$ cat src/rtl/student_rr_arbiter8.sv
// student_rr_arbiter8: round-robin arbiter sharing one resource among 8 requesters
module student_or8way (
    input  logic [7:0] in,
    output logic       out
);
    assign out = |in;
endmodule

module student_rr_arbiter8 #(
    parameter int MAX_HOLD = 0
) (
    input  logic       clk,
    input  logic       reset,
    input  logic [7:0] req,
    output logic [7:0] grant,
    output logic       grant_valid,
    output logic [2:0] grant_id,
    output logic       any_req
);
    typedef enum logic {IDLE, GRANTED} state_t;

    localparam logic [7:0] HMAX = (MAX_HOLD == 0) ? 8'd255 : 8'(MAX_HOLD);

    state_t     state;
    logic [2:0] ptr;
    logic [7:0] hcnt;
    logic [2:0] nxt;
    logic [7:0] others;
    logic [2:0] pick_req;
    logic [2:0] pick_oth;
    logic       preempt;

    student_or8way u_or (.in(req), .out(any_req));

    // first set bit of m searching upward from s with wrap
    function automatic logic [2:0] pick(input logic [7:0] m, input logic [2:0] s);
        logic [2:0] p;
        pick = s;
        for (int i = 7; i >= 0; i--) begin
            p = s + 3'(i);
            if (m[p]) pick = p;
        end
    endfunction

    // candidate owners for fresh grant, release handoff and preemption
    always_comb begin
        nxt      = grant_id + 3'd1;
        others   = req & ~grant;
        pick_req = pick(req, state == IDLE ? ptr : nxt);
        pick_oth = pick(others, nxt);
        preempt  = (MAX_HOLD != 0) && (hcnt == HMAX) && (others != 8'd0);
    end

    // ownership sequencing: grant, hold, release or preempt
    always_ff @(posedge clk) begin
        if (reset) begin
            state       <= IDLE;
            grant       <= 8'd0;
            grant_valid <= 1'b0;
            grant_id    <= 3'd0;
            ptr         <= 3'd0;
            hcnt        <= 8'd0;
        end else if (state == IDLE) begin
            if (any_req) begin
                state       <= GRANTED;
                grant       <= 8'd1 << pick_req;
                grant_valid <= 1'b1;
                grant_id    <= pick_req;
                hcnt        <= 8'd1;
            end
        end else if (!req[grant_id]) begin
            ptr <= nxt;
            if (any_req) begin
                grant    <= 8'd1 << pick_req;
                grant_id <= pick_req;
                hcnt     <= 8'd1;
            end else begin
                state       <= IDLE;
                grant       <= 8'd0;
                grant_valid <= 1'b0;
            end
        end else if (preempt) begin
            ptr      <= nxt;
            grant    <= 8'd1 << pick_oth;
            grant_id <= pick_oth;
            hcnt     <= 8'd1;
        end else begin
            hcnt <= (hcnt == HMAX) ? hcnt : hcnt + 8'd1;
        end
    end
endmodule
$ cat config.mk
export PLATFORM = asap7
export DESIGN_NAME = student_rr_arbiter8
export DESIGN_NICKNAME = d
export VERILOG_FILES = /design/src/rtl/student_rr_arbiter8.sv
export SDC_FILE = /design/constraint.sdc
export NUM_CORES = 1
export LEC_CHECK = 0
export ABC_AREA = 1
export BUFFER_PORTS_ARGS = -buffer_cell BUFx3_ASAP7_75t_R
export CAP_MARGIN = 20
export CORE_MARGIN = 0.5
export CORE_UTILIZATION = 55
export CORNER = TC
export CTS_CLUSTER_DIAMETER = 8
export CTS_CLUSTER_SIZE = 30
export DETAILED_ROUTE_END_ITERATION = 10
export GPL_TIMING_DRIVEN = 0
export PLACE_DENSITY = 0.86
export SLEW_MARGIN = 5
export SYNTH_ARGS = -nofsm -noshare
export SYNTH_HDL_FRONTEND = slang
export SYNTH_HIERARCHICAL = 1
export SYNTH_MINIMUM_KEEP_SIZE = 0
export SYNTH_SLANG_ARGS = --single-unit
$ cat constraint.sdc
# times in ps, capacitances in fF
create_clock -name clk -period 620 [get_ports clk]
set_clock_uncertainty 5 [all_clocks]
set_input_delay 62 -clock clk [delete_from_list [all_inputs] [get_ports clk]]
set_output_delay 62 -clock clk [all_outputs]
set_load 5 [all_outputs]
---- Yosys cells after proc, flatten, opt, wreduce, memory -nomap -nowiden ----
Cells that the tools add are included.
Widths: inputs -> output; s select.
cells by class
  add/subtract/negate cells ............... 8
  multipliers ............................. 0
  div/mod/pow operators ................... 0
  $lt $le $gt $ge ......................... 9
  equality and inequality tests ........... 2
  shifts and indexed selects .............. 1
  muxes and demuxes ....................... 42
  bitwise logic cells ..................... 1
  reduce and logical (&&, ||, !) cells .... 5
operators by type and width
  operator             number
  $mux 3               13
  $lt 3x4->1 const B   9
  $mux 8               4
  $bmux 1 s3           9
  $mux 1               16
  $add 3x3->3 const B  4
  $reduce_or 8->1      1
  $shl 1x3->8 const A  1
  $add 3x1->3 const B  2
  $add 3x2->3 const B  2
  $ne 2x2->1 const B   2
  $reduce_and 2->1     2
  $reduce_and 3->1     1
  $reduce_bool 2->1    1
  $not 1->1            1
word-level totals
  register bits ........................... 16
  bits in latches ......................... 0
  memory bits (writable) .................. 0
  ROM bits ................................ 0
  bits of input ports ..................... 10
  output and inout port bits .............. 13
  memories kept ........................... 0

---- Logic depth before layout (Yosys ltp) ----
Gate-level depths: netlist (run 1).
  word-level depth ........................ 17
  depth in mapped cells ................... 19
  mapped depth without buffers ............ 17

---- By module ----
The synthesis (run 1) kept the hierarchy.
by module, submodules not included
  module               times used  cells each  area each (µm²)  seq. area each (µm²)
  student_rr_arbiter8  1           274         30.312           4.666
  student_or8way       1           7           0.729            0.000

---- Worst setup path after synthesis (run 1) ----
No wires, ideal clock.
  path kind ............................... register -> register
  start point ............................. register state
  end point ............................... register grant_id[1]
  library setup time ...................... 19.7 ps
  data arrival time ....................... 392.7 ps
  required time ........................... 595.3 ps
  slack ................................... 202.6 ps
  stages on the path, launching flop included .. 19
  clock period less this slack ............ 417.4 ps
  cells stage by stage .................... DFFHQNx1 BUFx12f NOR2x2 NOR2x2 BUFx6f NAND2x1 NAND2x1 INVx2 NAND2x1 OAI21x1 NAND2x1 AND2x4 INVx2 AOI21x1 INVx2 OAI21x1 AOI21x1 OAI21x1 OA21x2
on the way
  longest elaborated chain between the ends .. 15
  elaborated cells between the ends (all ways) .. 36
  those cells by class .................... add/sub (7); eq/ne (1); mux (28)
RTL lines
  element                       RTL line  RTL
  start, declared               24        state_t state;
  start signal, assigned        57        state <= IDLE;
  start signal, assigned        65        state <= GRANTED;
  start signal, assigned        78        state <= IDLE;
  $mux 3                        49        pick_req = pick(req, state == IDLE ? ptr : nxt);
  $add 3x3->3                   40        p = s + 3'(i);
  $bmux 1 s3                    41        if (m[p]) pick = p;
  $mux 1 (implied by the code)  41
  $mux 3 (8 in a row)           41
  $mux 3                        64, 73
  $mux 3                        71        end else if (!req[grant_id]) begin
  $mux 3                        63        end else if (state == IDLE) begin
  end signal, assigned          68        grant_id <= pick_req;
  end signal, assigned          75        grant_id <= pick_req;
  end signal, assigned          85        grant_id <= pick_oth;
  end, declared                 17        output logic [2:0] grant_id,
Several ways; a longest one is shown, not always the timed one. The select of a mux whose other input is x is not followed.
A chain may end at the register's enable or synchronous reset.

---- Final worst setup path (run 1) ----
  start point ............................. register state
  end point ............................... register grant[3]
on the way
  longest elaborated chain between the ends .. 16
  elaborated cells between the ends (all ways) .. 40
  those cells by class .................... add/sub (7); eq/ne (1); shift (1); mux (29); reduce/logical (2)
RTL lines
  element                       RTL line  RTL
  $mux 3                        49
  $add 3x3->3                   40
  $bmux 1 s3                    41
  $mux 1 (implied by the code)  41
  $mux 3 (8 in a row)           41
  $shl 1x3->8                   66, 74
  $mux 8                        73        if (any_req) begin
  $mux 8                        71
  $mux 8                        63
  end signal, assigned          66        grant <= 8'd1 << pick_req;
  end signal, assigned          74        grant <= 8'd1 << pick_req;
  end signal, assigned          84        grant <= 8'd1 << pick_oth;
  end, declared                 15        output logic [7:0] grant,
Several ways; a longest one is shown, not always the timed one. The select of a mux whose other input is x is not followed.

==> results.json, run 1 <==
{
  "run_status": "completed",
  "cts_tree": "built",
  "relSlewSlack_pct": 73.19,
  "grt_usage_pct": 9.327,
  "drt-wirelength-per-cell_um": 1.357,
  "grt_pass1_vias": 2116,
  "fp.dieH_um": 8.512,
  "cp_max_fo": 10,
  "yosysUniqueCellTypes": 31,
  "fillers": 317,
  "start_kind": "register",
  "vias": 2247,
  "max_cap_violations": 0,
  "synthCells": 281,
  "rsz0062_at_grt": "no",
  "synth-seq-cells": 16,
  "tightest_slew_ps": 85.78,
  "r2r_slack_ps": 170,
  "worst_r2r_endpoint": "grant[3]$_SDFFE_PP0P_",
  "area_growth_pct": 12.35,
  "finalCritPeriodShare_pct": 72.53,
  "drc": 0,
  "drt_iter0_drc": 9,
  "synth.most_common_cell": "INVx1",
  "clock_latency_ps": 45,
  "avgSynthCellArea_um2": 0.1105,
  "grt_pass1_wl_um": 863,
  "dieArea_um2": 72.45,
  "hold_path_class": "in -> reg",
  "ys_seq_area_share_pct": 15.03,
  "final-setup-viol-count": 0,
  "synth_flop_cell": "DFFHQNx1",
  "fin_crit_ps": 449.7,
  "synth_top_cell_by_area": "DFFHQNx1",
  "power.density_nw_per_um2": 14060,
  "final_util_pct": 64.20,
  "slew_viol_final": 0,
  "grt_start_max_net_pins": 11,
  "ioPinCount": 23,
  "route.antenna.remaining_nets": 0,
  "clk_pin_slew_ps": 30,
  "synth_area_um2": 31.04,
  "row_count": 27,
  "start_util_pct": 57.14,
  "drive_gt1_share_pct": 28.34,
  "die_x_um": 8.512,
  "post_cts_resized": 0,
  "power_mw": 0.4902,
  "critPathKind": "reg -> reg",
  "port-buffer-count": 22,
  "wirelength_um": 490,
  "p_leak_nw": 27.42,
  "place.gp.congestion": 0.4923,
  "overflow": 0,
  "synthArstFlopShare_pct": 0,
  "synth_nets": 291,
  "synth.top_cell.area_share_pct": 15.03,
  "num_antenna_cells": 0,
  "vdd_drop_max_mv": 2.777,
  "clock_sinks": 16,
  "layout.nets": 318,
  "synth.area.top_cells": "DFFHQNx1, AOI21x1, NAND2x1",
  "hold_start": "reset",
  "layoutNonFillerInstCount": 361,
  "synthTopCellsByCount": "INVx1, AOI21x1, NAND2x1",
  "reg2reg_from": "state$_SDFF_PP0_",
  "hold_violations": 0,
  "required_ps": 646,
  "root_buffer": "BUFx2",
  "tns_ps": 0,
  "htree_levels": 1,
  "reg2reg_depth": 19,
  "cp.arrival_ps": 475,
  "whs_endpoint": "ptr[0]$_SDFFE_PP0P_",
  "dpl.hpwl_um": 431.3,
  "vias_per_cell": 6.224,
  "dpl.cell_count": 357,
  "whs_path_depth": 3,
  "cts_hold_buf": 0,
  "clock_path_buffers": 2,
  "timing.fmax_ghz": 2.224,
  "cp-end-kind": "register",
  "postCtsSetupRepairBufs": 0,
  "dr.pass1.iters": 4,
  "numCtsBuffers": 3,
  "core-area_um2": 54.33,
  "synth_warnings": 33
}
-- placed cells by master (no fill, tap or decap), drive strengths merged --
master   n
DFFHQN  16
OAI21   27
INV     52
AO31     1
AND2    14
OA211    2
AOI211   1
AOI21   37
NOR2    25
OA21     7
AO32     1
BUF     36
AO21    20
NOR3     1
OR2      1
NAND2   45
XOR2     6
XNOR2    2
OR3      3
NAND3   10
-- logic make-up (layout without fill, tap and decap cells) --
group / after synthesis / in the layout / share of synthesized area [%]
DFF: 16 / 16 / 15.03
AOI/OAI and AO/OA: 96 / 96 / 34.48
and+or+nand+nor: 99 / 99 / 33.49
buffers and inverters: 62 / 88 / 12.73
xor gates and xnor gates: 8 / 8 / 4.274
-- report_power, final --
group | total (mW) | internal, mW | switching, mW
Sequential | 0.0588 | 0.0529 | 0.00588
Clock | 0.0180 | 0.00793 | 0.0101
Combinational | 0.413 | 0.154 | 0.259
-- metrics by stage --
step / hold slack (ps) / setup slack [ps] / cell area (µm²)
finish: 31.95 / 170.3 / 34.88
global route: 31.94 / 155.2 / 34.88
CTS: 31.71 / 172.4 / 34.88
detailed placement: 53.10 / 173.0 / 34.54
global placement: 52.02 / 177.6 / 34.54
floorplan: 50.48 / 202.6 / 31.04
-- worst max-delay path: stages, from the launching register on --
cell and delay, ps:
DFFHQNx1 74, BUFx12f 29, NOR2x2 13, NOR2x2 20, BUFx6f 29, NAND2x1 12
NAND2x1 22, INVx2 14, NAND2x1 17, OAI21x1 16, NAND2x1 20, AND2x4 26
INVx2 10, AOI21x1 18, INVx2 10, OAI21x1 14, AOI21x1 12, OAI21x1 36
NAND3x1 17, AOI21x1 14
-- worst max-delay path by stage --
stage	startpoint	endpoint	cells past startpoint
floorplan	state$_SDFF_PP0_	grant_id[1]$_SDFFE_PP0P_	18
global placement	state$_SDFF_PP0_	grant_id[1]$_SDFFE_PP0P_	16
detailed placement	state$_SDFF_PP0_	grant_id[1]$_SDFFE_PP0P_	18
CTS	state$_SDFF_PP0_	grant[3]$_SDFFE_PP0P_	19
global route	state$_SDFF_PP0_	grant[6]$_SDFFE_PP0P_	19
finish	state$_SDFF_PP0_	grant[3]$_SDFFE_PP0P_	19
-- final cells by class --
cell class                      count  area, µm²  area share (%)
Inverter                           52      2.377           6.814
Sequential cell                    16      4.666           13.38
Multi-Input combinational cell    203      22.42           64.30
Buffer                             10      1.575           4.515
Timing Repair Buffer               22      1.925           5.518
Clock buffer                        4     0.3353          0.9615
Tap cell                           54      1.575           4.515
-- sequential cells by signal (all words and copies together), names as in the netlist --
| signal | flops |
|---|---|
| state | 1 |
| ptr | 3 |
| grant_id | 3 |
| grant_valid | 1 |
| grant | 8 |
-- layer usage --
metal / share of wire, % / GRT usage, % / routed length, µm / up-vias
M1: - / - / - / 942
M2: 41 / 21.80 / 203 / 1215
M3: 52 / 20.01 / 256 / 81
M4: 5.3 / 1.913 / 26 / 9
M5: 0.61 / 0.7491 / 3 / 0
M6: 0 / 0 / 0 / 0
M7: 0 / 0 / 0 / -
(Power assumes the default switching activity.)
==> inputs of run 2 (changes only) <==
==> constraint.sdc (replaced) <==
# times in ps, capacitances in fF
create_clock -name clk -period 440 [get_ports clk]
set_clock_uncertainty 5 [all_clocks]
set_input_delay 44 -clock clk [delete_from_list [all_inputs] [get_ports clk]]
set_output_delay 44 -clock clk [all_outputs]
set_load 5 [all_outputs]
==> run 2 against run 1 <==
Against the previous run: critical path depth fell by 2; total power rose by 51%; setup slack got worse by 170 ps; final area rose by 7.2%; combinational power rose by 53%; first-iteration DRC count rose by 67%; clock power rose by 42%; non-clock buffer count rose by 27; critical path type unchanged; critical endpoint unchanged.
==> results.json, run 2 (same netlist as run 1, synthesis figures left out) <==
{
  "p_leak_nw": 30.60,
  "overflow": 0,
  "htree_levels": 1,
  "tightest_slew_ps": 80.52,
  "ioPinCount": 23,
  "route.antenna.remaining_nets": 0,
  "grt_pass1_vias": 2171,
  "tns_ps": 0,
  "reg2reg_from": "grant_id[0]$_SDFFE_PP0P_",
  "cp.arrival_ps": 464,
  "slowest_stage": "DFFHQNx1",
  "cp_max_fo": 9,
  "power_mw": 0.7386,
  "max_cap_violations": 0,
  "dr.pass1.iters": 2,
  "r2r_slack_ps": 1,
  "clock_sinks": 16,
  "numCtsBuffers": 3,
  "grt_usage_pct": 9.613,
  "die_x_um": 8.512,
  "dpl.hpwl_um": 431.3,
  "start_util_pct": 57.14,
  "vias": 2370,
  "worst_r2r_endpoint": "grant[3]$_SDFFE_PP0P_",
  "power.density_nw_per_um2": 19760,
  "top_regs": "grant x8, grant_id x3, ptr x3",
  "area_growth_pct": 20.43,
  "core-area_um2": 54.33,
  "port-buffer-count": 22,
  "final-setup-viol-count": 0,
  "postLayoutCellArea_um2": 37.38,
  "root_buffer": "BUFx2",
  "grt_pass1_wl_um": 891,
  "endpoint": "grant[3]$_SDFFE_PP0P_",
  "critPathKind": "reg -> reg",
  "placed_area_um2": 34.54,
  "cts_tree": "built",
  "finalCritPeriodShare_pct": 99.68,
  "required_ps": 466,
  "clk_pin_slew_ps": 31,
  "critPathMostFrequentCell": "AOI21x1",
  "layout.nets": 345,
  "rsz0062_at_grt": "yes",
  "max_stage_delay_ps": 58,
  "timing.fmax_ghz": 2.280,
  "worst_slack_ps": 1.400,
  "vias_per_cell": 6.108,
  "drt_iter0_drc": 15,
  "largest_reg_flops": 8,
  "wirelength_um": 527,
  "final_cell_mix": "BUFx3, INVx1, AOI21x1, NAND2x1, OAI21x1",
  "row_count": 27,
  "final_common_cell": "BUFx3",
  "crit_chain": "BUFx12 -> XOR2x1 -> AOI21x1 -> NAND2x2 -> NAND2x2 -> NAND2x1 -> OAI21x1 -> NAND2x2 -> AND2x4 -> INVx3 -> AOI21x1 -> INVx2 -> OAI21x1 -> AOI21x1 -> OAI21x1 -> NAND3x1 -> AOI21x1",
  "dpl.cell_count": 357,
  "drive_gt1_share_pct": 35.03,
  "clock_path_buffers": 2,
  "place.gp.congestion": 0.4923,
  "hold_path_class": "in -> reg",
  "place_ws_ps": -7.015,
  "slew_viol_final": 0,
  "startpoint": "grant_id[0]$_SDFFE_PP0P_",
  "clock_latency_ps": 45,
  "fin_crit_ps": 438.6,
  "reg2reg_depth": 17,
  "top_register": "grant",
  "vdd_drop_max_mv": 3.917,
  "run_status": "completed",
  "start_kind": "register",
  "relSlewSlack_pct": 74.84,
  "fp.dieH_um": 8.512,
  "drc": 0,
  "num_antenna_cells": 0,
  "grt_start_max_net_pins": 11,
  "dieArea_um2": 72.45,
  "layoutNonFillerInstCount": 388,
  "hold_violations": 0,
  "drt-wirelength-per-cell_um": 1.358,
  "cp-end-kind": "register",
  "whs_path_depth": 3
}
-- run 2: cell types whose count changed in the layout (fill, tap and decap cells not counted), moves of 2 or more --
cell and delta:
BUFx3 +26, BUFx12f -3, BUFx6f +2, BUFx12 +3
-- run 2: repair_timing --
item	CTS	global route
hold buffers	0	0
endpoints found under the setup margin	9	11
pin swaps	9	25
gates resized for setup	3	5
setup buffers	11	16
-- run 2: final cells by class --
type / count / area, µm²
buffer: 10 / 1.516
sequential: 16 / 4.666
timing repair buffer: 49 / 4.345
inverter: 52 / 2.391
clock buffer: 4 / 0.3353
multi-input combinational: 203 / 22.56
tap: 54 / 1.575
fill: 302 / 16.94
-- run 2: layer usage --
layer	GRT usage [%]	share of wire [%]	wire length (µm)	vias up
M5	0.7491	0.57	3	0
M7	0	0	0	-
M2	22.55	39	207	1281
M4	1.913	6.5	34	11
M3	20.61	53	281	82
M1	-	-	-	996
M6	0	0	0	0
-- run 2: report_power, final --
part	internal, mW	switching [mW]
Clock	0.0112	0.0143
Combinational	0.253	0.377
Sequential	0.0745	0.00786
Total	0.339	0.399
-- run 2: through the flow --
| stage | util [%] | hold slack (ps) |
|---|---|---|
| 3_3_place_gp | 63.58 | 52.02 |
| 6_report | 68.81 | 13.77 |
| 2_1_floorplan | - | 48.23 |
| 3_5_place_dp | 63.58 | 53.10 |
| 5_1_grt | 68.81 | 13.94 |
| 4_1_cts | 66.00 | 13.71 |
-- run 2: worst min-delay path by stage --
| stage | to | from | slack [ps] |
|---|---|---|---|
| 2_1_floorplan | ptr[0]$_SDFFE_PP0P_ | reset | 48 |
| 3_3_place_gp | ptr[1]$_SDFFE_PP0P_ | ptr[1]$_SDFFE_PP0P_ | 52 |
| 3_5_place_dp | ptr[1]$_SDFFE_PP0P_ | ptr[1]$_SDFFE_PP0P_ | 53 |
| 4_1_cts | ptr[0]$_SDFFE_PP0P_ | reset | 14 |
| 5_1_grt | ptr[1]$_SDFFE_PP0P_ | reset | 14 |
| 6_report | ptr[0]$_SDFFE_PP0P_ | reset | 14 |
-- run 2: worst max-delay path: cells and delay by family (launching register included) --
family,cells,cell delay (ps)
flops,1,58
xor+xnor,1,24
buf+inv,3,49
simple gates,6,134
compound gates,7,145
==> inputs of run 3 (changes only) <==
==> constraint.sdc (replaced) <==
# times in ps, capacitances in fF
create_clock -name clk -period 410 [get_ports clk]
set_clock_uncertainty 5 [all_clocks]
set_input_delay 41 -clock clk [delete_from_list [all_inputs] [get_ports clk]]
set_output_delay 41 -clock clk [all_outputs]
set_load 5 [all_outputs]
==> run 3 against run 2 <==
Against the previous run: maximum frequency increased by 1.9%; register-to-register slack lost 22 ps; non-clock buffer count up 20; combinational power up 18%; critical endpoint unchanged; largest power group unchanged; die area is the same; the flow now finishes with violations (negative setup slack).
==> results.json, run 3 (same netlist as run 1, synthesis figures left out) <==
{
  "clk_pin_slew_ps": 29,
  "crit_family": "compound AO/OA/AOI/OAI gates",
  "postLayoutCellArea_um2": 40.49,
  "timing.critical_path.buf_inv": 6,
  "ioPinCount": 23,
  "p_leak_nw": 34.93,
  "start_util_pct": 57.14,
  "core-area_um2": 54.33,
  "placed_area_um2": 34.55,
  "tightest_slew_ps": 68.91,
  "max_cap_violations": 0,
  "htree_levels": 1,
  "cts_hold_buf": 0,
  "startpoint": "state$_SDFF_PP0_",
  "power.density_nw_per_um2": 21300,
  "final_common_cell": "BUFx3",
  "start_kind": "register",
  "cp-end-kind": "register",
  "reg2reg_depth": 19,
  "grt_start_max_net_pins": 11,
  "wirelength_um": 626,
  "grt_pass1_vias": 2274,
  "numCtsBuffers": 3,
  "finalCritPeriodShare_pct": 105.0,
  "layoutNonFillerInstCount": 408,
  "root_buffer": "BUFx2",
  "cp_max_fo": 6,
  "fp.dieH_um": 8.512,
  "area_growth_pct": 30.44,
  "critPathMostFrequentCell": "AOI21x1",
  "worst_slack_ps": -20.60,
  "violations": "negative setup slack",
  "dr.pass1.iters": 4,
  "reg2reg_from": "state$_SDFF_PP0_",
  "die_x_um": 8.512,
  "crit_chain": "BUFx3 -> INVx4 -> NOR2x1 -> AOI21x1 -> BUFx6f -> NAND2x2 -> NAND2x2 -> BUFx3 -> OAI21x1 -> NAND2x2 -> AND2x4 -> INVx3 -> AOI21x1 -> INVx2 -> OAI21x1 -> AOI21x1 -> OAI21x1 -> NAND3x1 -> AOI21x1",
  "power_mw": 0.8622,
  "relSlewSlack_pct": 78.47,
  "required_ps": 436,
  "vias_per_cell": 6.179,
  "critPathKind": "reg -> reg",
  "place.gp.congestion": 0.5065,
  "drt_iter0_drc": 7,
  "timing.fmax_ghz": 2.322,
  "final_util_pct": 74.53,
  "hold_path_class": "in -> reg",
  "fin_crit_ps": 430.6,
  "cp.arrival_ps": 457,
  "worst_r2r_endpoint": "grant[3]$_SDFFE_PP0P_",
  "final-setup-viol-count": 11,
  "place_ws_ps": -35.26,
  "layout.nets": 365,
  "clock_sinks": 16,
  "dpl.cell_count": 357,
  "tns_ps": -174.4,
  "num_antenna_cells": 0,
  "run_status": "finished with violations",
  "top_register": "grant",
  "endpoint": "grant[3]$_SDFFE_PP0P_",
  "cts_tree": "built",
  "route.antenna.remaining_nets": 0,
  "grt_pass1_wl_um": 964,
  "vias": 2521,
  "grt_usage_pct": 10.48,
  "drive_gt1_share_pct": 41.81,
  "r2r_slack_ps": -21,
  "crit_cells": 19,
  "dieArea_um2": 72.45,
  "slew_viol_final": 0,
  "clock_latency_ps": 44,
  "clock_path_buffers": 2,
  "largest_reg_flops": 8,
  "slowest_stage": "DFFHQNx1",
  "hold_violations": 0,
  "dpl.hpwl_um": 423.4,
  "overflow": 0,
  "fillers": 241,
  "row_count": 27,
  "vdd_drop_max_mv": 4.561,
  "final_cell_mix": "BUFx3, INVx1, AOI21x1, OAI21x1, NAND2x1",
  "top_regs": "grant x8, grant_id x3, ptr x3",
  "fin_hold_ws_ps": 11.65,
  "drt-wirelength-per-cell_um": 1.534,
  "port-buffer-count": 22,
  "rsz0062_at_grt": "yes",
  "max_stage_delay_ps": 62,
  "drc": 0
}
## run 3: metal layers
layer,wire length [µm],vias to the layer above,GRT usage [%]
M1,-,1037,-
M2,230,1347,23.75
M3,346,126,23.32
M4,45,11,1.913
M5,3,0,0.8115
M6,0,0,0
M7,0,-,0
## run 3: tightest hold or removal path, delay by kind of cell
family                 cells  cell delay, ps
buffers and inverters      1              15
AO/OA/AOI/OAI              2              23
## run 3: layout make-up
cell class                      count  area [µm²]  area share (%)
Multi-Input combinational cell    203       23.20           57.29
Buffer                             10       1.516           3.745
Clock buffer                        4      0.3353          0.8282
Timing Repair Buffer               69       6.765           16.71
Tap cell                           54       1.575           3.889
Inverter                           52       2.435           6.014
Sequential cell                    16       4.666           11.52
## run 3: what timing repair did
item                                   CTS  global route
endpoints found under the hold margin    0             0
resized for setup                       19            10
pin swaps                               39            45
setup endpoints to repair               11            11
setup buffers                           33            15
## run 3: report_power, final
group	internal [mW]	switching [mW]	total, mW
sequential	0.0800	0.00857	0.0885
combinational	0.318	0.429	0.746
clock	0.0120	0.0152	0.0272
## run 3: how the worst min path moves through the flow
| stage | from | endpoint | depth (start not counted) | slack, ps |
|---|---|---|---|---|
| 4_1_cts | reset | ptr[0]$_SDFFE_PP0P_ | 3 | 11 |
| 3_3_place_gp | ptr[2]$_SDFFE_PP0P_ | ptr[2]$_SDFFE_PP0P_ | 1 | 52 |
| 2_1_floorplan | reset | ptr[0]$_SDFFE_PP0P_ | 2 | 45 |
| 3_5_place_dp | ptr[2]$_SDFFE_PP0P_ | ptr[2]$_SDFFE_PP0P_ | 1 | 52 |
| 6_report | reset | ptr[0]$_SDFFE_PP0P_ | 3 | 12 |
| 5_1_grt | reset | ptr[0]$_SDFFE_PP0P_ | 3 | 10 |
